===== src/rtl/sha_padder.sv =====
// sha_padder: packs a byte stream into big-endian words and appends SHA
// padding (0x80 marker, zero fill, two-word bit length) so that every
// message leaves as a whole number of 16-word blocks.
// Ports:
//   clk, rstn                 clock, synchronous active-low reset
//   tvalid/tready/tlast/tid/tdata   byte input stream, tid taken on first byte
//   ovalid/oready             word output handshake
//   oword                     padded word, first byte in the top lane
//   oidx                      word index within the current block
//   olastblk                  word 15 of the final block of a message
//   oid, olen                 owning message ID, message length in bytes
module sha_padder #(
    parameter int unsigned WORD_BYTES = 4,
    parameter int unsigned ID_WIDTH   = 32,
    parameter int unsigned LEN_WIDTH  = 61
) (
    input  logic                    clk,
    input  logic                    rstn,
    input  logic                    tvalid,
    output logic                    tready,
    input  logic                    tlast,
    input  logic [ID_WIDTH-1:0]     tid,
    input  logic [7:0]              tdata,
    output logic                    ovalid,
    input  logic                    oready,
    output logic [8*WORD_BYTES-1:0] oword,
    output logic [3:0]              oidx,
    output logic                    olastblk,
    output logic [ID_WIDTH-1:0]     oid,
    output logic [LEN_WIDTH-1:0]    olen
);
    localparam int unsigned   WW       = 8 * WORD_BYTES;
    localparam int unsigned   PW       = $clog2(WORD_BYTES);
    localparam logic [PW-1:0] POS_LAST = PW'(WORD_BYTES - 1);
    localparam logic [3:0]    IDX_PAD_END = 4'd13;

    typedef enum logic [1:0] {DATA, ZERO, LEN_HI, LEN_LO} state_e;

    state_e               state_q, state_d;
    logic [WW-1:0]        wbuf_q, wbuf_d;
    logic [PW-1:0]        pos_q, pos_d;
    logic [3:0]           widx_q, widx_d;
    logic [LEN_WIDTH-1:0] len_q, len_d;
    logic [ID_WIDTH-1:0]  id_q, id_d;
    logic                 first_q, first_d;
    logic                 pad80_q, pad80_d;

    logic                 ovalid_q, ovalid_d;
    logic [WW-1:0]        oword_q, oword_d;
    logic [3:0]           oidx_q, oidx_d;
    logic                 olastblk_q, olastblk_d;
    logic [ID_WIDTH-1:0]  oid_q, oid_d;
    logic [LEN_WIDTH-1:0] olen_q, olen_d;

    logic                 slot_free_c, accept_c, emit_c, lastblk_c;
    logic [WW-1:0]        word_c;
    logic [LEN_WIDTH-1:0] len_out_c;
    logic [2*WW-1:0]      bitlen_c;

    // Output register can take a new word this cycle
    assign slot_free_c = !ovalid_q || oready;
    // Gated by rstn so no byte is accepted while reset is held
    assign tready      = rstn && (state_q == DATA) && slot_free_c;
    assign accept_c    = tvalid && tready;
    assign bitlen_c    = (2*WW)'({len_q, 3'b000});

    // State register
    always_ff @(posedge clk) begin
        if (!rstn) state_q <= DATA;
        else       state_q <= state_d;
    end

    // Next-state logic
    always_comb begin
        state_d = state_q;
        unique case (state_q)
            DATA: begin
                // Marker fits in the last data word at index 13: go straight to length
                if (accept_c && tlast)
                    state_d = (pos_q != POS_LAST && widx_q == IDX_PAD_END) ? LEN_HI : ZERO;
            end
            ZERO:   if (slot_free_c && widx_q == IDX_PAD_END) state_d = LEN_HI;
            LEN_HI: if (slot_free_c) state_d = LEN_LO;
            LEN_LO: if (slot_free_c) state_d = DATA;
        endcase
    end

    // Datapath and output-word generation
    always_comb begin
        wbuf_d    = wbuf_q;
        pos_d     = pos_q;
        widx_d    = widx_q;
        len_d     = len_q;
        id_d      = id_q;
        first_d   = first_q;
        pad80_d   = pad80_q;
        emit_c    = 1'b0;
        lastblk_c = 1'b0;
        word_c    = '0;
        len_out_c = len_q;

        unique case (state_q)
            DATA: begin
                if (accept_c) begin
                    len_d     = len_q + LEN_WIDTH'(1);
                    len_out_c = len_d;
                    if (first_q) id_d = tid;
                    first_d = 1'b0;
                    word_c  = wbuf_q;
                    for (int unsigned b = 0; b < WORD_BYTES; b++) begin
                        if (PW'(b) == pos_q)
                            word_c[8*(WORD_BYTES-1-b) +: 8] = tdata;
                        else if (tlast && pos_q != POS_LAST && PW'(b) == pos_q + PW'(1))
                            word_c[8*(WORD_BYTES-1-b) +: 8] = 8'h80;
                    end
                    if (tlast || pos_q == POS_LAST) begin
                        emit_c = 1'b1;
                        wbuf_d = '0;
                        pos_d  = '0;
                        // Word was full: the marker opens the next word
                        pad80_d = tlast && (pos_q == POS_LAST);
                    end else begin
                        wbuf_d = word_c;
                        pos_d  = pos_q + PW'(1);
                    end
                end
            end
            ZERO: begin
                if (slot_free_c) begin
                    emit_c            = 1'b1;
                    word_c[WW-1 -: 8] = pad80_q ? 8'h80 : 8'h00;
                    pad80_d           = 1'b0;
                end
            end
            LEN_HI: begin
                if (slot_free_c) begin
                    emit_c = 1'b1;
                    word_c = bitlen_c[2*WW-1 -: WW];
                end
            end
            LEN_LO: begin
                if (slot_free_c) begin
                    emit_c    = 1'b1;
                    word_c    = bitlen_c[WW-1:0];
                    lastblk_c = 1'b1;
                    len_d     = '0;
                    first_d   = 1'b1;
                end
            end
        endcase

        if (emit_c) widx_d = lastblk_c ? 4'd0 : widx_q + 4'd1;

        ovalid_d   = ovalid_q && !oready;
        oword_d    = oword_q;
        oidx_d     = oidx_q;
        olastblk_d = olastblk_q;
        oid_d      = oid_q;
        olen_d     = olen_q;
        if (emit_c) begin
            ovalid_d   = 1'b1;
            oword_d    = word_c;
            oidx_d     = widx_q;
            olastblk_d = lastblk_c;
            oid_d      = id_d;
            olen_d     = len_out_c;
        end
    end

    // Datapath and output registers
    always_ff @(posedge clk) begin
        if (!rstn) begin
            wbuf_q     <= '0;
            pos_q      <= '0;
            widx_q     <= '0;
            len_q      <= '0;
            id_q       <= '0;
            first_q    <= 1'b1;
            pad80_q    <= 1'b0;
            ovalid_q   <= 1'b0;
            oword_q    <= '0;
            oidx_q     <= '0;
            olastblk_q <= 1'b0;
            oid_q      <= '0;
            olen_q     <= '0;
        end else begin
            wbuf_q     <= wbuf_d;
            pos_q      <= pos_d;
            widx_q     <= widx_d;
            len_q      <= len_d;
            id_q       <= id_d;
            first_q    <= first_d;
            pad80_q    <= pad80_d;
            ovalid_q   <= ovalid_d;
            oword_q    <= oword_d;
            oidx_q     <= oidx_d;
            olastblk_q <= olastblk_d;
            oid_q      <= oid_d;
            olen_q     <= olen_d;
        end
    end

    assign ovalid   = ovalid_q;
    assign oword    = oword_q;
    assign oidx     = oidx_q;
    assign olastblk = olastblk_q;
    assign oid      = oid_q;
    assign olen     = olen_q;

endmodule

===== config.mk =====
export PLATFORM = asap7
export DESIGN_NAME = sha_padder
export DESIGN_NICKNAME = d
export VERILOG_FILES = /design/src/rtl/sha_padder.sv
export SDC_FILE = /design/constraint.sdc
export NUM_CORES = 1
export LEC_CHECK = 0
export BUFFER_PORTS_ARGS = -buffer_cell BUFx3_ASAP7_75t_R
export CAP_MARGIN = 10
export CORE_ASPECT_RATIO = 1.4
export CORE_UTILIZATION = 30
export CORNER = BC
export DETAILED_ROUTE_END_ITERATION = 12
export SLEW_MARGIN = 20
export SYNTH_ARGS = -nofsm -noshare
export SYNTH_HDL_FRONTEND = slang
export SYNTH_SLANG_ARGS = --single-unit

===== constraint.sdc =====
# times in ps, capacitances in fF
create_clock -name clk -period 489 [get_ports clk]
set_clock_uncertainty 15 [all_clocks]
set_input_delay 24.45 -clock clk [delete_from_list [all_inputs] [get_ports clk]]
set_output_delay 24.45 -clock clk [all_outputs]
set_load 2 [all_outputs]

===== asap7_excerpts/config.mk =====
# Excerpt of asap7/config.mk
# A value set with ?= is a default, which the design's own settings replace.
export DONT_USE_CELLS          = *x1p*_ASAP7* *xp*_ASAP7*
export DONT_USE_CELLS          += SDF* ICG*
export IO_PLACER_H             ?= M4
export IO_PLACER_V             ?= M5
export MIN_ROUTING_LAYER       ?= M2
export MIN_CLK_ROUTING_LAYER   ?= M4
export MAX_ROUTING_LAYER       ?= M7

===== asap7_excerpts/tech.lef =====
# Excerpt of asap7/lef/asap7_tech_1x_201209.lef
LAYER M2
  TYPE ROUTING ;
  DIRECTION HORIZONTAL ;
  WIDTH 0.018 ;
  PITCH 0.045 0.036 ;
END M2
LAYER M3
  TYPE ROUTING ;
  DIRECTION VERTICAL ;
  PITCH 0.036 ;
  WIDTH 0.018 ;
END M3
LAYER M4
  TYPE ROUTING ;
  DIRECTION HORIZONTAL ;
  PITCH 0.048 ;
  WIDTH 0.024 ;
END M4
LAYER M5
  TYPE ROUTING ;
  DIRECTION VERTICAL ;
  PITCH 0.048 ;
  WIDTH 0.024 ;
END M5
LAYER M6
  TYPE ROUTING ;
  DIRECTION HORIZONTAL ;
  PITCH 0.064 ;
  WIDTH 0.032 ;
END M6
LAYER M7
  TYPE ROUTING ;
  DIRECTION VERTICAL ;
  PITCH 0.064 ;
  WIDTH 0.032 ;
  TYPE ROUTING ;
  DIRECTION VERTICAL ;
END M7
# Excerpt of asap7/lef/asap7sc7p5t_28_R_1x_220121a.lef
SITE asap7sc7p5t
  CLASS CORE ;
  SIZE 0.054 BY 0.270 ;
END asap7sc7p5t

===== asap7_excerpts/setRC.tcl =====
# Excerpt of asap7/setRC.tcl
# Resistance in kohm and capacitance in fF, per um of wire. Final timing uses extracted values instead.
set_layer_rc -layer M2 -resistance 4.62311E-02 -capacitance 1.84542E-01
set_layer_rc -layer M3 -resistance 3.63251E-02 -capacitance 1.53955E-01
set_layer_rc -layer M4 -resistance 2.03083E-02 -capacitance 1.89434E-01
set_layer_rc -layer M5 -resistance 1.93005E-02 -capacitance 1.71593E-01
set_layer_rc -layer M6 -resistance 1.18619E-02 -capacitance 1.76146E-01
set_layer_rc -layer M7 -resistance 1.25311E-02 -capacitance 1.47030E-01
set_wire_rc -signal -resistance 3.23151E-02 -capacitance 1.73323E-01
set_wire_rc -clock -resistance 5.13971E-02 -capacitance 1.44549E-01

===== asap7_excerpts/cells.lib =====
/* An excerpt, not the whole library; the values are those that the flow read. It holds, for a
   selection of cell families, the type with the most total area after synthesis of the first run.
   It also covers part of the worst setup path after synthesis of the first run. Some of that path's
   arcs have their delay table, with only the index points near the path's slews and loads. Of an
   arc's conditions, only those that set its delay on the path are kept. Further tables are
   examples, with their first few index points only. Units and nominal conditions, the same in each
   file, are given once. Everything else is left out. */
/* asap7/lib/NLDM/asap7sc7p5t_AO_RVT_FF_nldm_211120.lib.gz */
library (asap7sc7p5t_AO_RVT_FF_nldm_211120) {
  delay_model : table_lookup;
  capacitive_load_unit (1,ff);
  leakage_power_unit : "1pW";
  time_unit : "1ps";
  voltage_unit : "1V";
  nom_temperature : 0;
  nom_voltage : 0.77;
  operating_conditions (PVT_0P77V_0C) {
    process : 1;
    temperature : 0;
    voltage : 0.77;
  }
  lu_table_template (delay_template_7x7_x1) {
    variable_1 : input_net_transition;
    variable_2 : total_output_net_capacitance;
  }
  cell (AO21x1_ASAP7_75t_R) {
    area : 0.08748;
    leakage_power () {
      value : 82.0151;
    }
    pin (Y) {
      direction : output;
      function : "(A1 * A2) + (B)";
      max_capacitance : 46.08;
    }
    pin (A1) {
      direction : input;
      capacitance : 0.620008;
      rise_capacitance : 0.620008;
      fall_capacitance : 0.611597;
    }
    pin (A2) {
      direction : input;
      capacitance : 0.634173;
      rise_capacitance : 0.634173;
      fall_capacitance : 0.634001;
    }
    pin (B) {
      direction : input;
      capacitance : 0.634463;
      rise_capacitance : 0.626818;
      fall_capacitance : 0.634463;
    }
  }
  cell (AO221x2_ASAP7_75t_R) {
    area : 0.16038;
    pin (Y) {
      direction : output;
      function : "(A1 * A2) + (B1 * B2) + (C)";
      max_capacitance : 92.16;
      timing () {
        related_pin : "C";
        timing_sense : positive_unate;
        timing_type : combinational;
        when : "(A1 * !A2 * B1 * !B2)";
        cell_fall (delay_template_7x7_x1) {
          index_1 ("5, 10, 20");
          index_2 ("1.44, 2.88, 5.76");
          values ( \
            "25.6064, 28.5583, 33.2913", \
            "26.7387, 29.6882, 34.4328", \
            "28.9955, 31.9456, 36.6931" \
          );
        }
      }
    }
    pin (A1) {
      direction : input;
      capacitance : 0.523944;
      rise_capacitance : 0.516695;
      fall_capacitance : 0.523944;
    }
    pin (A2) {
      direction : input;
      capacitance : 0.489429;
      rise_capacitance : 0.487333;
      fall_capacitance : 0.489429;
    }
    pin (B1) {
      direction : input;
      capacitance : 0.570629;
      rise_capacitance : 0.570541;
      fall_capacitance : 0.570629;
    }
    pin (B2) {
      direction : input;
      capacitance : 0.537131;
      rise_capacitance : 0.537131;
      fall_capacitance : 0.532441;
    }
    pin (C) {
      direction : input;
      capacitance : 0.533998;
      rise_capacitance : 0.526702;
      fall_capacitance : 0.533998;
    }
  }
}
/* asap7/lib/NLDM/asap7sc7p5t_INVBUF_RVT_FF_nldm_220122.lib.gz */
library (asap7sc7p5t_INVBUF_RVT_FF_nldm_211120) {
  lu_table_template (delay_template_7x7_x1) {
    variable_1 : input_net_transition;
    variable_2 : total_output_net_capacitance;
  }
  cell (BUFx3_ASAP7_75t_R) {
    area : 0.08748;
    pin (Y) {
      direction : output;
      function : "A";
      max_capacitance : 92.16;
      timing () {
        related_pin : "A";
        timing_sense : positive_unate;
        timing_type : combinational;
        cell_fall (delay_template_7x7_x1) {
          index_1 ("5, 10");
          index_2 ("5.76, 11.52");
          values ( \
            "16.5021, 21.2998", \
            "18.1104, 22.91" \
          );
        }
      }
    }
    pin (A) {
      direction : input;
      capacitance : 0.693513;
      rise_capacitance : 0.693366;
      fall_capacitance : 0.693513;
    }
  }
  cell (BUFx6f_ASAP7_75t_R) {
    area : 0.1458;
    pin (Y) {
      direction : output;
      function : "A";
      max_capacitance : 184.32;
      timing () {
        related_pin : "A";
        timing_sense : positive_unate;
        timing_type : combinational;
        cell_fall (delay_template_7x7_x1) {
          index_1 ("20, 40");
          index_2 ("2.88, 5.76, 11.52, 23.04");
          values ( \
            "16.4406, 18.0847, 20.795, 25.6444", \
            "20.8547, 22.59, 25.426, 30.38" \
          );
        }
      }
    }
    pin (A) {
      direction : input;
      capacitance : 1.33316;
      rise_capacitance : 1.33316;
      fall_capacitance : 1.32962;
    }
  }
}
/* asap7/lib/NLDM/asap7sc7p5t_OA_RVT_FF_nldm_211120.lib.gz */
library (asap7sc7p5t_OA_RVT_FF_nldm_211120) {
  lu_table_template (delay_template_7x7_x1) {
    variable_1 : input_net_transition;
    variable_2 : total_output_net_capacitance;
  }
  cell (OA211x2_ASAP7_75t_R) {
    area : 0.11664;
    leakage_power () {
      value : 109.87;
    }
    pin (Y) {
      direction : output;
      function : "(A1 * B * C) + (A2 * B * C)";
      max_capacitance : 92.16;
      timing () {
        related_pin : "A1";
        timing_sense : positive_unate;
        timing_type : combinational;
        cell_fall (delay_template_7x7_x1) {
          index_1 ("5, 10");
          index_2 ("1.44, 2.88");
          values ( \
            "22.3442, 25.1284", \
            "23.382, 26.1797" \
          );
        }
      }
    }
    pin (A1) {
      direction : input;
      capacitance : 0.541166;
      rise_capacitance : 0.536639;
      fall_capacitance : 0.541166;
    }
    pin (A2) {
      direction : input;
      capacitance : 0.570419;
      rise_capacitance : 0.570067;
      fall_capacitance : 0.570419;
    }
    pin (B) {
      direction : input;
      capacitance : 0.437017;
      rise_capacitance : 0.437017;
      fall_capacitance : 0.430291;
    }
    pin (C) {
      direction : input;
      capacitance : 0.447261;
      rise_capacitance : 0.447261;
      fall_capacitance : 0.439142;
    }
  }
}
/* asap7/lib/NLDM/asap7sc7p5t_SIMPLE_RVT_FF_nldm_211120.lib.gz */
library (asap7sc7p5t_SIMPLE_RVT_FF_nldm_250407) {
  lu_table_template (delay_template_7x7) {
    variable_1 : input_net_transition;
    variable_2 : total_output_net_capacitance;
  }
  cell (NAND2x1_ASAP7_75t_R) {
    area : 0.08748;
    cell_leakage_power : 73.0228;
    leakage_power () {
      value : 73.0228;
    }
    pin (Y) {
      direction : output;
      function : "(!A) + (!B)";
      max_capacitance : 46.08;
    }
    pin (A) {
      direction : input;
      capacitance : 1.07898;
      rise_capacitance : 1.07898;
      fall_capacitance : 1.04531;
    }
    pin (B) {
      direction : input;
      capacitance : 1.08055;
      rise_capacitance : 1.07894;
      fall_capacitance : 1.08055;
    }
  }
  cell (OR3x1_ASAP7_75t_R) {
    area : 0.08748;
    pin (Y) {
      direction : output;
      function : "(A) + (B) + (C)";
      max_capacitance : 46.08;
      timing () {
        related_pin : "A";
        timing_sense : positive_unate;
        timing_type : combinational;
        cell_fall (delay_template_7x7) {
          index_1 ("20, 40, 80");
          index_2 ("0.72, 1.44");
          values ( \
            "22.079, 24.6317", \
            "26.5332, 29.1725", \
            "33.1559, 35.8486" \
          );
        }
      }
    }
    pin (A) {
      direction : input;
      capacitance : 0.653695;
      rise_capacitance : 0.653695;
      fall_capacitance : 0.652467;
    }
    pin (B) {
      direction : input;
      capacitance : 0.613187;
      rise_capacitance : 0.60146;
      fall_capacitance : 0.613187;
    }
    pin (C) {
      direction : input;
      capacitance : 0.646268;
      rise_capacitance : 0.633163;
      fall_capacitance : 0.646268;
    }
  }
  cell (OR3x2_ASAP7_75t_R) {
    area : 0.10206;
    pin (Y) {
      direction : output;
      function : "(A) + (B) + (C)";
      max_capacitance : 92.16;
      timing () {
        related_pin : "B";
        timing_sense : positive_unate;
        timing_type : combinational;
        cell_fall (delay_template_7x7) {
          index_1 ("10, 20, 40");
          index_2 ("2.88, 5.76");
          values ( \
            "27.8852, 32.607", \
            "30.1221, 34.8466", \
            "34.3458, 39.1263" \
          );
        }
      }
    }
    pin (A) {
      direction : input;
      capacitance : 0.654571;
      rise_capacitance : 0.654571;
      fall_capacitance : 0.653536;
    }
    pin (B) {
      direction : input;
      capacitance : 0.613134;
      rise_capacitance : 0.601292;
      fall_capacitance : 0.613134;
    }
    pin (C) {
      direction : input;
      capacitance : 0.643408;
      rise_capacitance : 0.630368;
      fall_capacitance : 0.643408;
    }
  }
}
/* asap7/lib/NLDM/asap7sc7p5t_SEQ_RVT_FF_nldm_220123.lib */
library (asap7sc7p5t_SEQ_RVT_FF_nldm_220123) {
  lu_table_template (delay_template_7x7) {
    variable_1 : input_net_transition;
    variable_2 : total_output_net_capacitance;
  }
  power_lut_template (passive_power_template_7x1) {
    variable_1 : input_transition_time;
  }
  cell (DFFHQNx1_ASAP7_75t_R) {
    area : 0.2916;
    leakage_power () {
      value : 150.698;
    }
    pin (QN) {
      direction : output;
      function : "IQN";
      max_capacitance : 46.08;
      timing () {
        related_pin : "CLK";
        timing_sense : non_unate;
        timing_type : rising_edge;
        cell_fall (delay_template_7x7) {
          index_1 ("5, 10, 20");
          index_2 ("2.88, 5.76");
          values ( \
            "41.5655, 50.4255", \
            "43.095, 51.954", \
            "45.8049, 54.6668" \
          );
        }
      }
    }
    pin (CLK) {
      direction : input;
      capacitance : 0.52201;
      rise_capacitance : 0.517449;
      fall_capacitance : 0.52201;
      internal_power () {
        when : "(!D * !QN)";
        fall_power (passive_power_template_7x1) {
          index_1 ("5, 10, 20");
          values ( \
            "0.729938, 0.724046, 0.718802" \
          );
        }
      }
    }
    pin (D) {
      direction : input;
      capacitance : 0.62135;
      rise_capacitance : 0.62135;
      fall_capacitance : 0.619256;
    }
    ff (IQN,IQNN) {
      clocked_on : "CLK";
      next_state : "!D";
    }
  }
}

**Yosys cells after proc, flatten, opt, wreduce, memory -nomap -nowiden**

Cells that the tools add are included.

- Output and inout port bits: 132
- Bits of input ports: 45
- Word-level logic and storage cells: 108
- Register bits after elaboration: 266

- Multiplexer cells: 44
- Reductions and logical operators: 28
- $add $sub $neg: 3
- Equal/unequal tests: 19

Operator list:

| cell | count |
|---|---|
| 2-to-1 mux 32 bit | 7 |
| 2-to-1 mux 61 bit | 3 |
| case mux 61 bit (2 select lines) | 1 |
| 2-to-1 mux 8 bit | 10 |
| case mux 24 bit (3 select lines) | 1 |
| adder 61 x 1 -> 61 bit, second input constant | 1 |
| case mux 8 bit (4 select lines) | 1 |
| logical AND 1 bit | 13 |
| 2-to-1 mux 2 bit | 6 |
| inequality test 2 bit, second input constant | 6 |
| 2-to-1 mux 1 bit | 10 |
| == test 2 bit, first input constant | 4 |
| case mux 2 bit (4 select lines) | 1 |
| AND reduction 4 bit | 2 |
| == test 2 bit, second input constant | 3 |
| logical NOT 2 bit | 3 |
| case mux 1 bit (2 select lines) | 3 |
| adder 4 x 1 -> 4 bit, second input constant | 1 |
| == test 1 x 2 -> 1 bit, first input constant | 2 |
| == test 4 bit, second input constant | 1 |
| 2-to-1 mux 4 bit | 1 |
| inequality test 2 x 1 -> 1 bit, second input constant | 2 |
| AND reduction 2 bit | 2 |
| nonzero test 2 bit | 2 |
| other kinds (6) | 8 |

**Depth between registers and ports, before layout**

Gate-level depths: netlist of the first run.

- Word-level depth: 7
- Gate-level depth with buffers: 9
- Depth with buffers taken out: 6

**Worst setup path before layout of the first run**

OpenSTA, ideal clock, no wires.

- Path type: reg2reg
- From: register len_q[10]
- To: register len_q[54]
- Library setup time: 9.1 ps
- Path slack: 221.5 ps
- Arrival time: 243.4 ps
- Period minus slack after synthesis: 267.5 ps
- Data required time: 464.9 ps
- Path buffers: 2
- Cell stages (with the launch flop): 9
- Cells stage by stage: DFFHQNx1 -> OR3x1 -> BUFx3 -> OR2x2 -> OR3x2 -> OR4x1 -> BUFx6f -> OA211x2 -> AO221x2

- Cells in the longest elaborated chain, start to end: 3

Ends and longest elaborated chain:

| element | RTL line | RTL |
|---|---|---|
| start, declared | 43 | `logic [LEN_WIDTH-1:0] len_q, len_d;` |
| start signal, assigned | 190 | `len_q <= len_d;` |
| adder 61 x 1 -> 61 bit | 105 | `len_d = len_q + LEN_WIDTH'(1);` |
| 2-to-1 mux 61 bit | 104 | `if (accept_c) begin` |
| case mux 61 bit (2 select lines) | 102 | `unique case (state_q)` |

No other way between the ends.
A chain may end at the register's enable or synchronous reset.

**Worst setup path after layout of the first run**

- From: register state_q[1]
- To: register wbuf_q[21]

- Cells in the longest elaborated chain, start to end: 5

Ends and longest elaborated chain:

| element | RTL line | RTL |
|---|---|---|
| start, declared | 39 | `state_e state_q, state_d;` |
| start signal, assigned | 70 | `else state_q <= state_d;` |
| logical NOT 2 bit (*) | 63, 102 |  |
| logical AND 1 bit (2 in a row) | 63 | `assign tready = rstn && (state_q == DATA) && slot_free_c;` |
| logical AND 1 bit | 64 | `assign accept_c = tvalid && tready;` |
| AND reduction 2 bit (no source line) (*) | -- |  |
| end signal, assigned | 187 | `wbuf_q <= wbuf_d;` |
| end, declared | 40 | `logic [WW-1:0] wbuf_q, wbuf_d;` |

Every way passes the cells marked *; elsewhere a longest branch is shown, timed or not.

**Cells and area after synthesis of the first run, for the excerpt's cell types**

Instances and area:

| library cell | count | area of all instances (um^2) |
|---|---|---|
| DFFHQNx1 | 266 | 77.566 |
| OA211x2 | 107 | 12.480 |
| NAND2x1 | 119 | 10.410 |
| AO21x1 | 117 | 10.235 |
| OR3x1 | 92 | 8.048 |
| BUFx3 | 17 | 1.487 |
| BUFx6f | 9 | 1.312 |
| AO221x2 | 2 | 0.321 |
| OR3x2 | 1 | 0.102 |
| other types (32) | 1018 | 90.527 |
| all cells | 1748 | 212.489 |

**Worst setup path after synthesis of the first run, arc by arc**

OpenSTA, ideal clock, no wires.

- Path type: reg2reg
- Clock arrival at the launching flip-flop: 0.0 ps

Arcs:

| library cell | pins | edge in and out | input slew (ps) | load capacitance (fF) | cell delay (ps) |
|---|---|---|---|---|---|
| DFFHQNx1 | CLK -> QN | rise -> fall | 0.0 | 4.41 | 44.8 |
| OR3x1 | A -> Y | fall -> fall | 31.9 | 0.69 | 24.6 |
| BUFx3 | A -> Y | fall -> fall | 8.9 | 7.83 | 19.5 |
| OR2x2 | A -> Y | fall -> fall | 16.1 | 3.22 | 22.1 |
| OR3x2 | B -> Y | fall -> fall | 12.5 | 4.89 | 31.7 |
| OR4x1 | C -> Y | fall -> fall | 18.9 | 3.04 | 35.5 |
| BUFx6f | A -> Y | fall -> fall | 21.6 | 6.64 | 18.9 |
| OA211x2 | A1 -> Y | fall -> fall | 9.4 | 0.53 | 21.5 |
| AO221x2 | C -> Y | fall -> fall | 9.0 | 0.62 | 24.8 |

- Arrival time: 243.4 ps
- Data required time: 464.9 ps
- Path slack: 221.5 ps

==> impl_results.html, run 1 <==
<table>
<tr><th>Metric</th><th>Value</th></tr>
<tr><th colspan="2">CTS</th></tr>
<tr><td>CTS H-Tree Depth</td><td>1</td></tr>
<tr><td>PostCTS Resize Cnt</td><td>0</td></tr>
<tr><td>Insertion delay to the later sink of the worst-skew pair</td><td>roughly 66 ps</td></tr>
<tr><td>Register clock-pin slew on the reported worst setup and hold paths</td><td>around 17 ps</td></tr>
<tr><td>Number of buffers on the longest clock path</td><td>3</td></tr>
<tr><td>Clock root cell</td><td>BUFx8_ASAP7_75t_R</td></tr>
<tr><td>Clock sinks</td><td>about 270</td></tr>
<tr><td>TritonCTS clock tree</td><td>built</td></tr>
<tr><td>TritonCTS buffer count</td><td>15</td></tr>
<tr><th colspan="2">Setup path</th></tr>
<tr><td>CP max-delay cell</td><td>DFFHQNx1_ASAP7_75t_R</td></tr>
<tr><td>Category of cells accounting for the largest share of critical-path delay</td><td>compound AO/OA/AOI/OAI gates</td></tr>
<tr><td>Number of cell instances on the worst register-to-register path</td><td>5</td></tr>
<tr><td>Combined buffer and inverter count along the critical path</td><td>1</td></tr>
<tr><td>CP Launch Point</td><td>state_q[1]</td></tr>
<tr><td>CP Depth</td><td>5</td></tr>
<tr><td>Destination of the worst register-to-register timing path</td><td>wbuf_q[21]</td></tr>
<tr><td>Required time at the endpoint of the critical path</td><td>~540 ps</td></tr>
<tr><td>Critical path class</td><td>flip-flop to flip-flop</td></tr>
<tr><td>Highest cell delay on the worst timing path</td><td>74 ps</td></tr>
<tr><td>Top fanout value on the critical path</td><td>53</td></tr>
<tr><td>Series of cell instances along the critical path</td><td>NAND2x2, OR4x2, BUFx3, OA21x2, OA211x2</td></tr>
<tr><td>Worst path arrival time</td><td>slightly above 400 ps</td></tr>
<tr><td>CP Capture Point</td><td>wbuf_q[21]</td></tr>
<tr><td>Setup crit end kind</td><td>flip-flop</td></tr>
<tr><td>Startpoint type of the worst setup path</td><td>flip-flop</td></tr>
<tr><td>Slack of the worst reg-to-reg path</td><td>~120 ps</td></tr>
<tr><td>Worst r2r src</td><td>state_q[1]</td></tr>
<tr><th colspan="2">Detailed routing</th></tr>
<tr><td>Remaining antenna violation count</td><td>0</td></tr>
<tr><td>WL final</td><td>~6000 um</td></tr>
<tr><td>Overall via count from detail_route</td><td>16,887</td></tr>
<tr><td>Detailed-route vias per instance</td><td>7.81</td></tr>
<tr><td>First drt pass iteration count</td><td>4</td></tr>
<tr><td>Initial drt markers</td><td>360</td></tr>
<tr><td>DRC Markers</td><td>0</td></tr>
<tr><td>Detail-routed net length per standard cell</td><td>around 2.7 um</td></tr>
<tr><th colspan="2">Synth</th></tr>
<tr><td>Dominant combinational cell family by area after synthesis</td><td>simple AND/OR/NAND/NOR gates</td></tr>
<tr><td>Area share of fa/ha/maj cells after synthesis</td><td>0</td></tr>
<tr><td>Count of state elements after synthesis</td><td>between 200 and 300</td></tr>
<tr><td>Area share of the leading cell type in the synthesized netlist</td><td>0.365</td></tr>
<tr><td>Mapped Nets</td><td>about 1,800</td></tr>
<tr><td>Post-synthesis cell area</td><td>212 sq um</td></tr>
<tr><td>Post-synthesis instance total</td><td>about 1,700</td></tr>
<tr><td>Average footprint of a synthesized cell</td><td>around 0.12 sq um</td></tr>
<tr><td>Area leader, netlist</td><td>DFFHQNx1_ASAP7_75t_R</td></tr>
<tr><td>Main area contributors after synthesis</td><td>DFFHQNx1_ASAP7_75t_R, OA211x2_ASAP7_75t_R, NAND2x1_ASAP7_75t_R</td></tr>
<tr><td>Leading register cell type out of synthesis</td><td>DFFHQNx1_ASAP7_75t_R</td></tr>
<tr><td>Post-synthesis compound-gate area fraction</td><td>0.217</td></tr>
<tr><td>Synth unique cells</td><td>between 40 and 50</td></tr>
<tr><td>Share of the yosys chip area belonging to registers</td><td>0.365</td></tr>
<tr><td>Area share of xor/xnor cells in the synthesized design</td><td>0.0151</td></tr>
<tr><td>Async SR Flop Fraction</td><td>0</td></tr>
<tr><td>Simple-gate portion of the synthesized area</td><td>0.298</td></tr>
<tr><td>Number of warning messages in the yosys log</td><td>1</td></tr>
<tr><th colspan="2">Power and ir drop</th></tr>
<tr><td>Power density over the cells</td><td>around 11,000 mW/mm^2</td></tr>
<tr><td>Static leakage power</td><td>about 0.16 uW</td></tr>
<tr><td>Maximum ir drop on the vdd rail</td><td>approximately 0.003 V</td></tr>
<tr><td>Total chip power</td><td>~2500 uW</td></tr>
<tr><th colspan="2">Floorplan</th></tr>
<tr><td>Die Outline Area</td><td>~820 sq um</td></tr>
<tr><td>Core ar.</td><td>704 sq um</td></tr>
<tr><td>Chip Width</td><td>~24 um</td></tr>
<tr><td>Starting density of the core</td><td>0.302</td></tr>
<tr><td>Chip height</td><td>around 33 um</td></tr>
<tr><td>I/O pin count</td><td>177</td></tr>
<tr><td>Number of standard-cell rows in the floorplan</td><td>116</td></tr>
<tr><th colspan="2">Global route</th></tr>
<tr><td>Gr ovfl total</td><td>0</td></tr>
<tr><td>Overall Global Routing Usage</td><td>0.0839</td></tr>
<tr><td>Global-route wire length before repair</td><td>8690 um</td></tr>
<tr><td>Number of global-route vias before repair</td><td>between 10,000 and 15,000</td></tr>
<tr><td>Maximum number of pins on one net before global-route repair</td><td>141</td></tr>
<tr><th colspan="2">Layout</th></tr>
<tr><td>Final net count</td><td>~2,000</td></tr>
<tr><td>Most frequent standard cell in the layout excluding fill and tap cells</td><td>DFFHQNx1_ASAP7_75t_R</td></tr>
<tr><td>Area added between synthesis and finish</td><td>12.7%</td></tr>
<tr><td>Final antenna diode count</td><td>0</td></tr>
<tr><td>Most used cells in the layout excluding fill and tap cells</td><td>DFFHQNx1_ASAP7_75t_R, INVx1_ASAP7_75t_R, BUFx3_ASAP7_75t_R</td></tr>
<tr><td>Layout cell share with drive strength beyond 1</td><td>0.348</td></tr>
<tr><td>Post-layout util</td><td>0.340</td></tr>
<tr><th colspan="2">Flow run</th></tr>
<tr><td>MaxCap Viol Count</td><td>0</td></tr>
<tr><th colspan="2">STA</th></tr>
<tr><td>Measured slew at the worst slew-check pin</td><td>~230 ps</td></tr>
<tr><td>Final Max Slew Viols</td><td>0</td></tr>
<tr><td>Share of the clock period used by the worst path after layout</td><td>0.752</td></tr>
<tr><td>Fin crit period</td><td>approximately 370 ps</td></tr>
<tr><td>Setup repair after global routing missed its margin</td><td>false</td></tr>
<tr><td>Worst slew margin relative to its limit</td><td>0.295</td></tr>
<tr><td>Final setup margin</td><td>between 100 and 150 ps</td></tr>
<tr><td>Count of endpoints failing setup in the final report</td><td>0</td></tr>
<tr><td>Sum of negative setup slack</td><td>0 ps</td></tr>
<tr><td>Smallest hold slack</td><td>-2.16 ps</td></tr>
<tr><td>Maximum clock frequency</td><td>around 2.7 GHz</td></tr>
<tr><td>Count of endpoints failing hold in the final timing report</td><td>2</td></tr>
<tr><th colspan="2">Place</th></tr>
<tr><td>Worst slack at placement</td><td>about 140 ps</td></tr>
<tr><td>Routability cong.</td><td>0.600</td></tr>
<tr><td>Post-detail-place hpwl</td><td>about 4200 um</td></tr>
<tr><td>I/O Buffers</td><td>176</td></tr>
<tr><th colspan="2">Run status</th></tr>
<tr><td>Violated checks</td><td>negative hold slack</td></tr>
<tr><td>Run status</td><td>complete, but fails checks</td></tr>
<tr><th colspan="2">Min path</th></tr>
<tr><td>Path category of the worst min-delay check</td><td>input port to flip-flop</td></tr>
</table>
## how the worst min path moves through the flow
stage / cells past startpoint / startpoint / to
floorplan: 1 / wbuf_q[7] / wbuf_q[7]
global placement: 1 / wbuf_q[7] / wbuf_q[7]
detailed placement: 1 / wbuf_q[7] / wbuf_q[7]
CTS: 6 / tid[9] / id_q[9]
global route: 5 / tid[15] / oid[15]
finish: 2 / rstn / oword[27]
## report_power, final
| group | switching, uW | internal [uW] |
|---|---|---|
| logic | 475 | 380 |
| registers | 69.1 | 992 |
| clock network | 304 | 321 |
## kinds of logic after synthesis
logic type / count (synthesis)
AOI/OAI and AO/OA: 399
xor gates and xnor gates: 20
DFF: 266
buffers and inverters: 381
and+or+nand+nor: 682
## cell usage after synthesis (2+ instances only)
cell type / count
BUFx3_ASAP7_75t_R: 17
NAND2x1_ASAP7_75t_R: 119
INVx1_ASAP7_75t_R: 218
AO221x1_ASAP7_75t_R: 14
OR2x2_ASAP7_75t_R: 24
OA211x2_ASAP7_75t_R: 107
NOR2x1_ASAP7_75t_R: 104
XNOR2x2_ASAP7_75t_R: 14
AND4x1_ASAP7_75t_R: 48
OAI21x1_ASAP7_75t_R: 6
AOI22x1_ASAP7_75t_R: 7
XOR2x2_ASAP7_75t_R: 6
AO221x2_ASAP7_75t_R: 2
BUFx6f_ASAP7_75t_R: 9
AND3x1_ASAP7_75t_R: 91
AOI211x1_ASAP7_75t_R: 8
OR5x1_ASAP7_75t_R: 13
AO32x1_ASAP7_75t_R: 24
AND2x2_ASAP7_75t_R: 99
AOI21x1_ASAP7_75t_R: 22
OAI22x1_ASAP7_75t_R: 21
BUFx2_ASAP7_75t_R: 136
AO31x2_ASAP7_75t_R: 4
OR3x1_ASAP7_75t_R: 92
NOR3x1_ASAP7_75t_R: 11
OA31x2_ASAP7_75t_R: 5
OA21x2_ASAP7_75t_R: 46
OA222x2_ASAP7_75t_R: 12
AO21x1_ASAP7_75t_R: 117
DFFHQNx1_ASAP7_75t_R: 266
OR4x1_ASAP7_75t_R: 51
AND5x1_ASAP7_75t_R: 26
## registers in the layout, summed over array words and instances, names as in the netlist, 4 cells and up
signal / count
oword: 32
id_q: 32
olen: 61
oid: 32
oidx: 4
wbuf_q: 32
widx_q: 4
len_q: 61
## routing by layer
| metal | vias to the layer above | wire length, um | global-route usage |
|---|---|---|---|
| M1 | 6402 | - | - |
| M2 | 9232 | 2150 | 0.184 |
| M3 | 1119 | 3020 | 0.183 |
| M4 | 134 | 572 | 0.0214 |
| M5 | 0 | 149 | 0.0158 |
| M6 | 0 | 0 | 0 |
| M7 | - | 0 | 0 |
## cell type report
class	instances	area [sq um]
clock inverter	5	0.642
timing repair buffer	320	26.9
multi-input combinational	1101	113
clock buffer	20	5.47
sequential	266	77.6
tap	232	6.77
inverter	219	9.59
fill	3280	464
## stage by stage
step                      area [sq um]  std cells
after global routing               240       2163
after CTS                          239       2162
final                              240       2163
after floorplan                    212       1748
after detailed placement           224       2015
after global placement             224       2014
## repair_timing
action,CTS,global route
endpoints found under the hold margin,107,0
setup buffers,0,0
hold buffers,122,0
(Power assumes the default switching activity.)
==> run 2: changes to the inputs <==
- clock period: 489 -> 367 ps (I/O delays scaled with it)
==> impl_results.html, run 2 (same netlist as run 1, synthesis figures left out) <==
<table>
<tr><th>Metric</th><th>Value</th></tr>
<tr><th colspan="2">STA</th></tr>
<tr><td>Count of endpoints failing setup in the final report</td><td>0 (unchanged)</td></tr>
<tr><td>Final Max Slew Viols</td><td>0 (unchanged)</td></tr>
<tr><td>Sum of negative setup slack</td><td>0 ps (unchanged)</td></tr>
<tr><td>Smallest hold slack</td><td>5.88 ps (+8.04 ps)</td></tr>
<tr><td>Fin crit period</td><td>336 ps (-32.0 ps)</td></tr>
<tr><td>Worst slew margin relative to its limit</td><td>0.130 (-0.165)</td></tr>
<tr><td>Maximum clock frequency</td><td>2.98 GHz (+9.5%)</td></tr>
<tr><td>Measured slew at the worst slew-check pin</td><td>278 ps (+52.8 ps)</td></tr>
<tr><td>Final setup margin</td><td>31.1 ps (-90.0 ps)</td></tr>
<tr><td>Share of the clock period used by the worst path after layout</td><td>0.915 (+0.163)</td></tr>
<tr><td>Count of endpoints failing hold in the final timing report</td><td>0 (-2)</td></tr>
<tr><td>Setup repair after global routing missed its margin</td><td>false</td></tr>
<tr><th colspan="2">CTS</th></tr>
<tr><td>Insertion delay to the later sink of the worst-skew pair</td><td>67 ps (about the same)</td></tr>
<tr><td>Clock sinks</td><td>266 (unchanged)</td></tr>
<tr><td>Number of buffers on the longest clock path</td><td>3 (unchanged)</td></tr>
<tr><td>TritonCTS clock tree</td><td>built</td></tr>
<tr><td>Clock root cell</td><td>BUFx8_ASAP7_75t_R</td></tr>
<tr><td>Register clock-pin slew on the reported worst setup and hold paths</td><td>17 ps (about the same)</td></tr>
<tr><td>CTS H-Tree Depth</td><td>1 (unchanged)</td></tr>
<tr><td>TritonCTS buffer count</td><td>15 (unchanged)</td></tr>
<tr><th colspan="2">Layout</th></tr>
<tr><td>Most used cells in the layout excluding fill and tap cells</td><td>DFFHQNx1_ASAP7_75t_R, INVx1_ASAP7_75t_R, BUFx3_ASAP7_75t_R</td></tr>
<tr><td>Final antenna diode count</td><td>0 (unchanged)</td></tr>
<tr><td>Area added between synthesis and finish</td><td>14.2%</td></tr>
<tr><td>Final net count</td><td>2,013 (+2.3%)</td></tr>
<tr><td>Layout cell share with drive strength beyond 1</td><td>0.362 (+0.0142)</td></tr>
<tr><td>Layout filler cell count</td><td>3,286 (+0.18%)</td></tr>
<tr><td>Most frequent standard cell in the layout excluding fill and tap cells</td><td>DFFHQNx1_ASAP7_75t_R</td></tr>
<tr><td>Cell Count, Final, Fillers Out</td><td>2,206 (+2.0%)</td></tr>
<tr><th colspan="2">Setup path</th></tr>
<tr><td>Setup crit end kind</td><td>flip-flop</td></tr>
<tr><td>Most Frequent Cell on Critical Path</td><td>BUFx2_ASAP7_75t_R</td></tr>
<tr><td>Series of cell instances along the critical path</td><td>NAND2x2, OR4x2, NOR2x2, BUFx3, NOR2x1, AO21x1, BUFx2, AND2x2, BUFx2</td></tr>
<tr><td>Startpoint type of the worst setup path</td><td>flip-flop</td></tr>
<tr><td>CP max-delay cell</td><td>DFFHQNx1_ASAP7_75t_R</td></tr>
<tr><td>Worst path arrival time</td><td>379 ps (-36 ps)</td></tr>
<tr><td>Critical path class</td><td>flip-flop to flip-flop</td></tr>
<tr><td>Required time at the endpoint of the critical path</td><td>410 ps (-126 ps)</td></tr>
<tr><td>Top fanout value on the critical path</td><td>26 (-51%)</td></tr>
<tr><td>Combined buffer and inverter count along the critical path</td><td>3 (+2)</td></tr>
<tr><td>Destination of the worst register-to-register timing path</td><td>id_q[17]</td></tr>
<tr><td>Worst r2r src</td><td>state_q[0]</td></tr>
<tr><td>Slack of the worst reg-to-reg path</td><td>31 ps (-90 ps)</td></tr>
<tr><td>Highest cell delay on the worst timing path</td><td>62 ps (-11 ps)</td></tr>
<tr><td>Number of cell instances on the worst register-to-register path</td><td>9 (+4)</td></tr>
<tr><td>Category of cells accounting for the largest share of critical-path delay</td><td>simple AND/OR/NAND/NOR gates</td></tr>
<tr><th colspan="2">Place</th></tr>
<tr><td>Placed Cells</td><td>2,026 (+0.55%)</td></tr>
<tr><td>I/O Buffers</td><td>176 (unchanged)</td></tr>
<tr><td>Post-detail-place hpwl</td><td>4240 um (+0.60%)</td></tr>
<tr><td>Worst slack at placement</td><td>52.8 ps (-84.4 ps)</td></tr>
<tr><td>Routability cong.</td><td>0.595 (-0.92%)</td></tr>
<tr><th colspan="2">Detailed routing</th></tr>
<tr><td>Overall via count from detail_route</td><td>17,095 (+1.2%)</td></tr>
<tr><td>Initial drt markers</td><td>437 (+21%)</td></tr>
<tr><td>Remaining antenna violation count</td><td>0 (unchanged)</td></tr>
<tr><td>WL final</td><td>6010 um (+2.0%)</td></tr>
<tr><td>First drt pass iteration count</td><td>4 (unchanged)</td></tr>
<tr><td>DRC Markers</td><td>0 (unchanged)</td></tr>
<tr><td>Detailed-route vias per instance</td><td>7.75 (-0.74%)</td></tr>
<tr><td>Detail-routed net length per standard cell</td><td>2.73 um (about the same)</td></tr>
<tr><th colspan="2">Global route</th></tr>
<tr><td>Maximum number of pins on one net before global-route repair</td><td>156 (+11%)</td></tr>
<tr><td>Number of global-route vias before repair</td><td>15,167 (+1.6%)</td></tr>
<tr><td>Gr ovfl total</td><td>0 (unchanged)</td></tr>
<tr><td>Global-route wire length before repair</td><td>8770 um (+0.93%)</td></tr>
<tr><td>Overall Global Routing Usage</td><td>0.0850 (+0.00115)</td></tr>
<tr><th colspan="2">Flow run</th></tr>
<tr><td>MaxCap Viol Count</td><td>0 (unchanged)</td></tr>
<tr><th colspan="2">Power and ir drop</th></tr>
<tr><td>Maximum ir drop on the vdd rail</td><td>0.00486 V (+62%)</td></tr>
<tr><td>Static leakage power</td><td>0.160 uW (+2.2%)</td></tr>
<tr><td>Power density over the cells</td><td>13,800 mW/mm^2 (+30%)</td></tr>
<tr><td>Total chip power</td><td>3350 uW (+32%)</td></tr>
<tr><th colspan="2">Floorplan</th></tr>
<tr><td>Chip Width</td><td>24.5 um (unchanged)</td></tr>
<tr><td>Number of standard-cell rows in the floorplan</td><td>116 (unchanged)</td></tr>
<tr><td>Die Outline Area</td><td>820 sq um (unchanged)</td></tr>
<tr><td>Core ar.</td><td>704 sq um (unchanged)</td></tr>
<tr><td>Chip height</td><td>33.5 um (unchanged)</td></tr>
<tr><td>Starting density of the core</td><td>0.302 (unchanged)</td></tr>
<tr><td>I/O pin count</td><td>177 (unchanged)</td></tr>
<tr><th colspan="2">Min path</th></tr>
<tr><td>Worst min-delay path startpoint</td><td>tdata[6]</td></tr>
<tr><td>Worst Hold Endpoint</td><td>oword[6]</td></tr>
<tr><td>Worst Hold Depth</td><td>6 (+4)</td></tr>
<tr><td>Path category of the worst min-delay check</td><td>input port to flip-flop</td></tr>
<tr><th colspan="2">Run status</th></tr>
<tr><td>Run status</td><td>finished, final reports clean</td></tr>
</table>
## run 2: changes by cell type in the layout (fill, tap and decap cells not counted), sizes merged
cell	before	now
INV	223	222
BUF	340	384
## run 2: layer usage
metal / GRT usage / wire (um) / up-vias
M7: 0.00115 / 9 / -
M6: 0.000230 / 2 / 4
M5: 0.0200 / 193 / 5
M4: 0.0209 / 573 / 148
M3: 0.183 / 3080 / 1104
M2: 0.187 / 2160 / 9344
M1: - / - / 6490
## run 2: repair_timing
action,CTS,global route
setup buffers,0,0
hold endpoints to repair,125,0
resized for setup,0,0
hold buffers,156,0
## run 2: worst max-delay path by stage
stage / from / depth (start not counted) / slack, ps / end
2_1_floorplan: len_q[10] / 8 / 99 / len_q[54]
3_3_place_gp: len_q[1] / 6 / 54 / len_q[54]
6_report: state_q[0] / 9 / 31 / id_q[17]
5_1_grt: state_q[0] / 9 / 27 / id_q[8]
4_1_cts: state_q[0] / 9 / 42 / id_q[30]
3_5_place_dp: len_q[1] / 6 / 53 / olen[50]
## run 2: report_power, final
group / switching (uW) / internal [uW]
registers: 88.6 / 1320
logic: 645 / 522
clock network: 402 / 374
total: 1140 / 2220
## run 2: tightest hold or removal path: cells and delay by family
family	cells	cell delay, ps
and+or+nand+nor	1	5
AOI/OAI and AO/OA	3	50
buffers and inverters	2	24
## run 2: layout make-up
class                   instances  area [sq um]  area share
flip-flops and latches        266          77.6       0.320
repair buffers                365          30.6       0.126
clock buffers                  19          4.83      0.0199
inverters                     219          9.59      0.0395
well taps                     232          6.77      0.0279
multi-input cells            1101           113       0.464
clock inverters                 4         0.656     0.00270
## run 2: metrics by stage
stage | util | instance area [sq um]
3_5_place_dp | 0.320 | 225
2_1_floorplan | - | 212
3_3_place_gp | 0.320 | 225
5_1_grt | 0.345 | 243
6_report | 0.345 | 243
4_1_cts | 0.344 | 242
==> run 3: changes to the inputs <==
- ABC_AREA: not set -> 1
==> impl_results.html, run 3 <==
<table>
<tr><th>Metric</th><th>Value</th></tr>
<tr><th colspan="2">STA</th></tr>
<tr><td>Sum of negative setup slack</td><td>0 ps (unchanged)</td></tr>
<tr><td>Count of endpoints failing setup in the final report</td><td>0 (unchanged)</td></tr>
<tr><td>Maximum clock frequency</td><td>3.08 GHz (+3.5%)</td></tr>
<tr><td>Worst slew margin relative to its limit</td><td>0.434 (+0.303)</td></tr>
<tr><td>Share of the clock period used by the worst path after layout</td><td>0.885 (-0.0307)</td></tr>
<tr><td>Final setup margin</td><td>42.4 ps (+11.3 ps)</td></tr>
<tr><td>Measured slew at the worst slew-check pin</td><td>181 ps (-97.1 ps)</td></tr>
<tr><td>Setup repair after global routing missed its margin</td><td>false</td></tr>
<tr><td>Count of endpoints failing hold in the final timing report</td><td>0 (unchanged)</td></tr>
<tr><td>Fin crit period</td><td>325 ps (-11.3 ps)</td></tr>
<tr><td>Final Max Slew Viols</td><td>0 (unchanged)</td></tr>
<tr><th colspan="2">Synth</th></tr>
<tr><td>Post-synthesis cell area</td><td>217 sq um (+2.3%)</td></tr>
<tr><td>Simple-gate portion of the synthesized area</td><td>0.273 (-0.0244)</td></tr>
<tr><td>Async SR Flop Fraction</td><td>0 (unchanged)</td></tr>
<tr><td>Main area contributors after synthesis</td><td>DFFHQNx1_ASAP7_75t_R, NOR2x1_ASAP7_75t_R, AOI21x1_ASAP7_75t_R</td></tr>
<tr><td>Share of the yosys chip area belonging to registers</td><td>0.357 (-0.00815)</td></tr>
<tr><td>Most used standard cells in the synthesized netlist</td><td>INVx1_ASAP7_75t_R, NOR2x1_ASAP7_75t_R, DFFHQNx1_ASAP7_75t_R</td></tr>
<tr><td>Area share of the leading cell type in the synthesized netlist</td><td>0.357 (-0.00815)</td></tr>
<tr><td>Number of warning messages in the yosys log</td><td>1 (unchanged)</td></tr>
<tr><td>Area leader, netlist</td><td>DFFHQNx1_ASAP7_75t_R</td></tr>
<tr><td>Dominant combinational cell family by area after synthesis</td><td>simple AND/OR/NAND/NOR gates</td></tr>
<tr><td>Leading register cell type out of synthesis</td><td>DFFHQNx1_ASAP7_75t_R</td></tr>
<tr><td>Post-synthesis compound-gate area fraction</td><td>0.252 (+0.0345)</td></tr>
<tr><td>Count of state elements after synthesis</td><td>266 (unchanged)</td></tr>
<tr><td>Synth unique cells</td><td>36 (-12%)</td></tr>
<tr><td>Mapped Nets</td><td>1,881 (+4.9%)</td></tr>
<tr><td>Area share of fa/ha/maj cells after synthesis</td><td>0 (unchanged)</td></tr>
<tr><td>Dominant cell by count in the synthesized netlist</td><td>INVx1_ASAP7_75t_R</td></tr>
<tr><td>Area share of xor/xnor cells in the synthesized design</td><td>0.0237 (+0.00858)</td></tr>
<tr><td>Average footprint of a synthesized cell</td><td>0.118 sq um (-2.6%)</td></tr>
<tr><td>Post-synthesis instance total</td><td>1,836 (+5.0%)</td></tr>
<tr><th colspan="2">Setup path</th></tr>
<tr><td>CP Launch Point</td><td>ovalid</td></tr>
<tr><td>Highest cell delay on the worst timing path</td><td>84 ps (+21 ps)</td></tr>
<tr><td>Top fanout value on the critical path</td><td>25 (-3.8%)</td></tr>
<tr><td>Setup crit end kind</td><td>flip-flop</td></tr>
<tr><td>Critical path class</td><td>flip-flop to flip-flop</td></tr>
<tr><td>Worst r2r src</td><td>ovalid</td></tr>
<tr><td>Combined buffer and inverter count along the critical path</td><td>2 (-1)</td></tr>
<tr><td>Slack of the worst reg-to-reg path</td><td>42 ps (+11 ps)</td></tr>
<tr><td>Category of cells accounting for the largest share of critical-path delay</td><td>simple AND/OR/NAND/NOR gates</td></tr>
<tr><td>Number of cell instances on the worst register-to-register path</td><td>7 (-2)</td></tr>
<tr><td>Series of cell instances along the critical path</td><td>NOR2x2, INVx1, AND3x1, BUFx3, AOI22x1, OA211x2, AOI211x1</td></tr>
<tr><td>Worst path arrival time</td><td>362 ps (-17 ps)</td></tr>
<tr><td>Startpoint type of the worst setup path</td><td>flip-flop</td></tr>
<tr><td>CP max-delay cell</td><td>AND3x1_ASAP7_75t_R</td></tr>
<tr><td>CP Depth</td><td>7 (-2)</td></tr>
<tr><td>Required time at the endpoint of the critical path</td><td>404 ps (-6 ps)</td></tr>
<tr><th colspan="2">Layout</th></tr>
<tr><td>Area of all placed cells without fillers</td><td>254 sq um (+4.6%)</td></tr>
<tr><td>Area added between synthesis and finish</td><td>16.8%</td></tr>
<tr><td>Layout cell share with drive strength beyond 1</td><td>0.304 (-0.0585)</td></tr>
<tr><td>Final net count</td><td>2,174 (+8.0%)</td></tr>
<tr><td>Final antenna diode count</td><td>0 (unchanged)</td></tr>
<tr><td>Most used cells in the layout excluding fill and tap cells</td><td>INVx1_ASAP7_75t_R, NOR2x1_ASAP7_75t_R, DFFHQNx1_ASAP7_75t_R</td></tr>
<tr><td>Most frequent standard cell in the layout excluding fill and tap cells</td><td>INVx1_ASAP7_75t_R</td></tr>
<tr><td>Post-layout util</td><td>0.354 (+0.00932)</td></tr>
<tr><th colspan="2">Global route</th></tr>
<tr><td>Gr ovfl total</td><td>0 (unchanged)</td></tr>
<tr><td>Global-route wire length before repair</td><td>8720 um (-0.54%)</td></tr>
<tr><td>Number of global-route vias before repair</td><td>15,174 (+0.046%)</td></tr>
<tr><td>Maximum number of pins on one net before global-route repair</td><td>71 (-54%)</td></tr>
<tr><td>Overall Global Routing Usage</td><td>0.0826 (-0.00240)</td></tr>
<tr><th colspan="2">CTS</th></tr>
<tr><td>TritonCTS buffer count</td><td>15 (unchanged)</td></tr>
<tr><td>CTS H-Tree Depth</td><td>1 (unchanged)</td></tr>
<tr><td>Number of buffers on the longest clock path</td><td>3 (unchanged)</td></tr>
<tr><td>Clock sinks</td><td>266 (unchanged)</td></tr>
<tr><td>TritonCTS clock tree</td><td>built</td></tr>
<tr><td>Register clock-pin slew on the reported worst setup and hold paths</td><td>16 ps (about the same)</td></tr>
<tr><td>Clock root cell</td><td>BUFx8_ASAP7_75t_R</td></tr>
<tr><td>Post-CTS setup buffer count</td><td>0 (unchanged)</td></tr>
<tr><td>Insertion delay to the later sink of the worst-skew pair</td><td>68 ps (about the same)</td></tr>
<tr><th colspan="2">Power and ir drop</th></tr>
<tr><td>Power density over the cells</td><td>18,700 mW/mm^2 (+35%)</td></tr>
<tr><td>Sequential power share</td><td>0.374 (-0.047)</td></tr>
<tr><td>Part of the power in the clock network</td><td>0.188 (-0.044)</td></tr>
<tr><td>Switching portion of total power</td><td>0.363 (+0.0244)</td></tr>
<tr><td>Part of the power in combinational logic</td><td>0.437 (+0.089)</td></tr>
<tr><td>Int Power</td><td>3020 uW (+36%)</td></tr>
<tr><td>Static leakage power</td><td>0.155 uW (-2.9%)</td></tr>
<tr><td>Net switching component of the power</td><td>1720 uW (+51%)</td></tr>
<tr><td>Maximum ir drop on the vdd rail</td><td>0.00741 V (+52%)</td></tr>
<tr><th colspan="2">Detailed routing</th></tr>
<tr><td>Detailed-route vias per instance</td><td>6.95 (-10%)</td></tr>
<tr><td>Detail-routed net length per standard cell</td><td>2.49 um (-8.6%)</td></tr>
<tr><td>WL final</td><td>5900 um (-1.8%)</td></tr>
<tr><td>M2 routed wirelength after detailed routing</td><td>2210 um (+2.5%)</td></tr>
<tr><td>DR WL M3</td><td>3030 um (-1.6%)</td></tr>
<tr><td>Initial drt markers</td><td>272 (-38%)</td></tr>
<tr><td>Overall via count from detail_route</td><td>16,467 (-3.7%)</td></tr>
<tr><td>First drt pass iteration count</td><td>4 (unchanged)</td></tr>
<tr><td>DRC Markers</td><td>0 (unchanged)</td></tr>
<tr><td>M4 Wirelength</td><td>416 um (-27%)</td></tr>
<tr><td>Remaining antenna violation count</td><td>0 (unchanged)</td></tr>
<tr><th colspan="2">Run status</th></tr>
<tr><td>Run status</td><td>finished, final reports clean</td></tr>
<tr><th colspan="2">Floorplan</th></tr>
<tr><td>Die Outline Area</td><td>838 sq um (+2.1%)</td></tr>
<tr><td>I/O pin count</td><td>177 (unchanged)</td></tr>
<tr><td>Core ar.</td><td>716 sq um (+1.8%)</td></tr>
<tr><td>Chip height</td><td>33.8 um (+1.1%)</td></tr>
<tr><td>Chip Width</td><td>24.7 um (+1.0%)</td></tr>
<tr><td>Starting density of the core</td><td>0.303 (+0.00134)</td></tr>
<tr><td>Number of standard-cell rows in the floorplan</td><td>117 (+0.86%)</td></tr>
<tr><th colspan="2">Place</th></tr>
<tr><td>Post-detail-place hpwl</td><td>4490 um (+6.0%)</td></tr>
<tr><td>Placed cell areas</td><td>234 sq um (+3.9%)</td></tr>
<tr><td>I/O Buffers</td><td>176 (unchanged)</td></tr>
<tr><td>Worst slack at placement</td><td>56.9 ps (+4.14 ps)</td></tr>
<tr><td>Routability cong.</td><td>0.633 (+6.3%)</td></tr>
<tr><th colspan="2">Flow run</th></tr>
<tr><td>MaxCap Viol Count</td><td>0 (unchanged)</td></tr>
<tr><th colspan="2">Min path</th></tr>
<tr><td>Worst min-delay path startpoint</td><td>tdata[6]</td></tr>
<tr><td>Worst Hold Depth</td><td>6 (unchanged)</td></tr>
<tr><td>Path category of the worst min-delay check</td><td>input port to flip-flop</td></tr>
</table>
run 3: cell types whose count changed after synthesis, moves of 28 or more:
| cell | change |
|---|---|
| AND3x1_ASAP7_75t_R | -58 |
| AND4x1_ASAP7_75t_R | -42 |
| AO21x1_ASAP7_75t_R | +55 |
| AOI21x1_ASAP7_75t_R | +121 |
| BUFx2_ASAP7_75t_R | -61 |
| INVx1_ASAP7_75t_R | +66 |
| NAND2x1_ASAP7_75t_R | +67 |
| NAND3x1_ASAP7_75t_R | +28 |
| NOR2x1_ASAP7_75t_R | +163 |
| OA211x2_ASAP7_75t_R | -99 |
| OA21x2_ASAP7_75t_R | +63 |
| OR3x1_ASAP7_75t_R | -91 |
| OR4x1_ASAP7_75t_R | -42 |
run 3: metrics by stage:
| step | cells | hold WS [ps] | total power [uW] |
|---|---|---|---|
| detailed placement | 2171 | 22.0 | 3810 |
| global placement | 2171 | 21.3 | 3810 |
| floorplan | 1836 | 13.0 | 3290 |
| CTS | 2371 | 0.509 | 4780 |
| finish | 2371 | 2.62 | 4740 |
| global route | 2371 | 0.995 | 4900 |
run 3: worst paths after layout:
path	end
max	oword[4]
min	wbuf_q[22]
min reg2reg	wbuf_q[1]
max reg2reg	oword[4]
run 3: per-layer routing:
metal  global-route usage  up-vias  share of wire
M1                      -     6432              -
M2                  0.176     9046           0.37
M3                  0.182      817           0.51
M4                 0.0177      170          0.070
M5                 0.0232        2          0.042
M6                      0        0        0.00051
M7                      0        -              0
run 3: timing repair:
item,in CTS,in global routing
hold endpoints to repair,129,0
setup endpoints to repair,0,0
gates resized for setup,0,0
hold buffers,175,0
run 3: power groups by stage:
stage / Sequential, uW / Clock, uW / Combinational, uW
2_1_floorplan: 1790 / 0 / 1500
3_3_place_gp: 1810 / 0 / 1990
3_5_place_dp: 1820 / 0 / 2000
4_1_cts: 1780 / 901 / 2100
5_1_grt: 1790 / 930 / 2180
6_report: 1770 / 892 / 2070
run 3: worst min-delay path, stage by stage:
cell and delay [ps]:
BUFx2_ASAP7_75t_R 10, BUFx3_ASAP7_75t_R 13, BUFx2_ASAP7_75t_R 16, AO32x1_ASAP7_75t_R 19, NAND2x1_ASAP7_75t_R 11, AOI21x1_ASAP7_75t_R 8
run 3: final cells by class:
class	count	area [sq um]
well taps	234	6.82
fillers	3451	463
multi-input cells	1183	119
clock buffers	22	6.14
flip-flops and latches	266	77.6
repair buffers	378	30.9
clock inverters	3	0.539
inverters	285	12.5
run 3: kinds of logic (layout without fill, tap and decap cells):
logic type	count (synthesis)	count (layout)
flops	266	266
compound gates	518	518
buf+inv	387	688
xor+xnor	32	32
simple gates	633	633
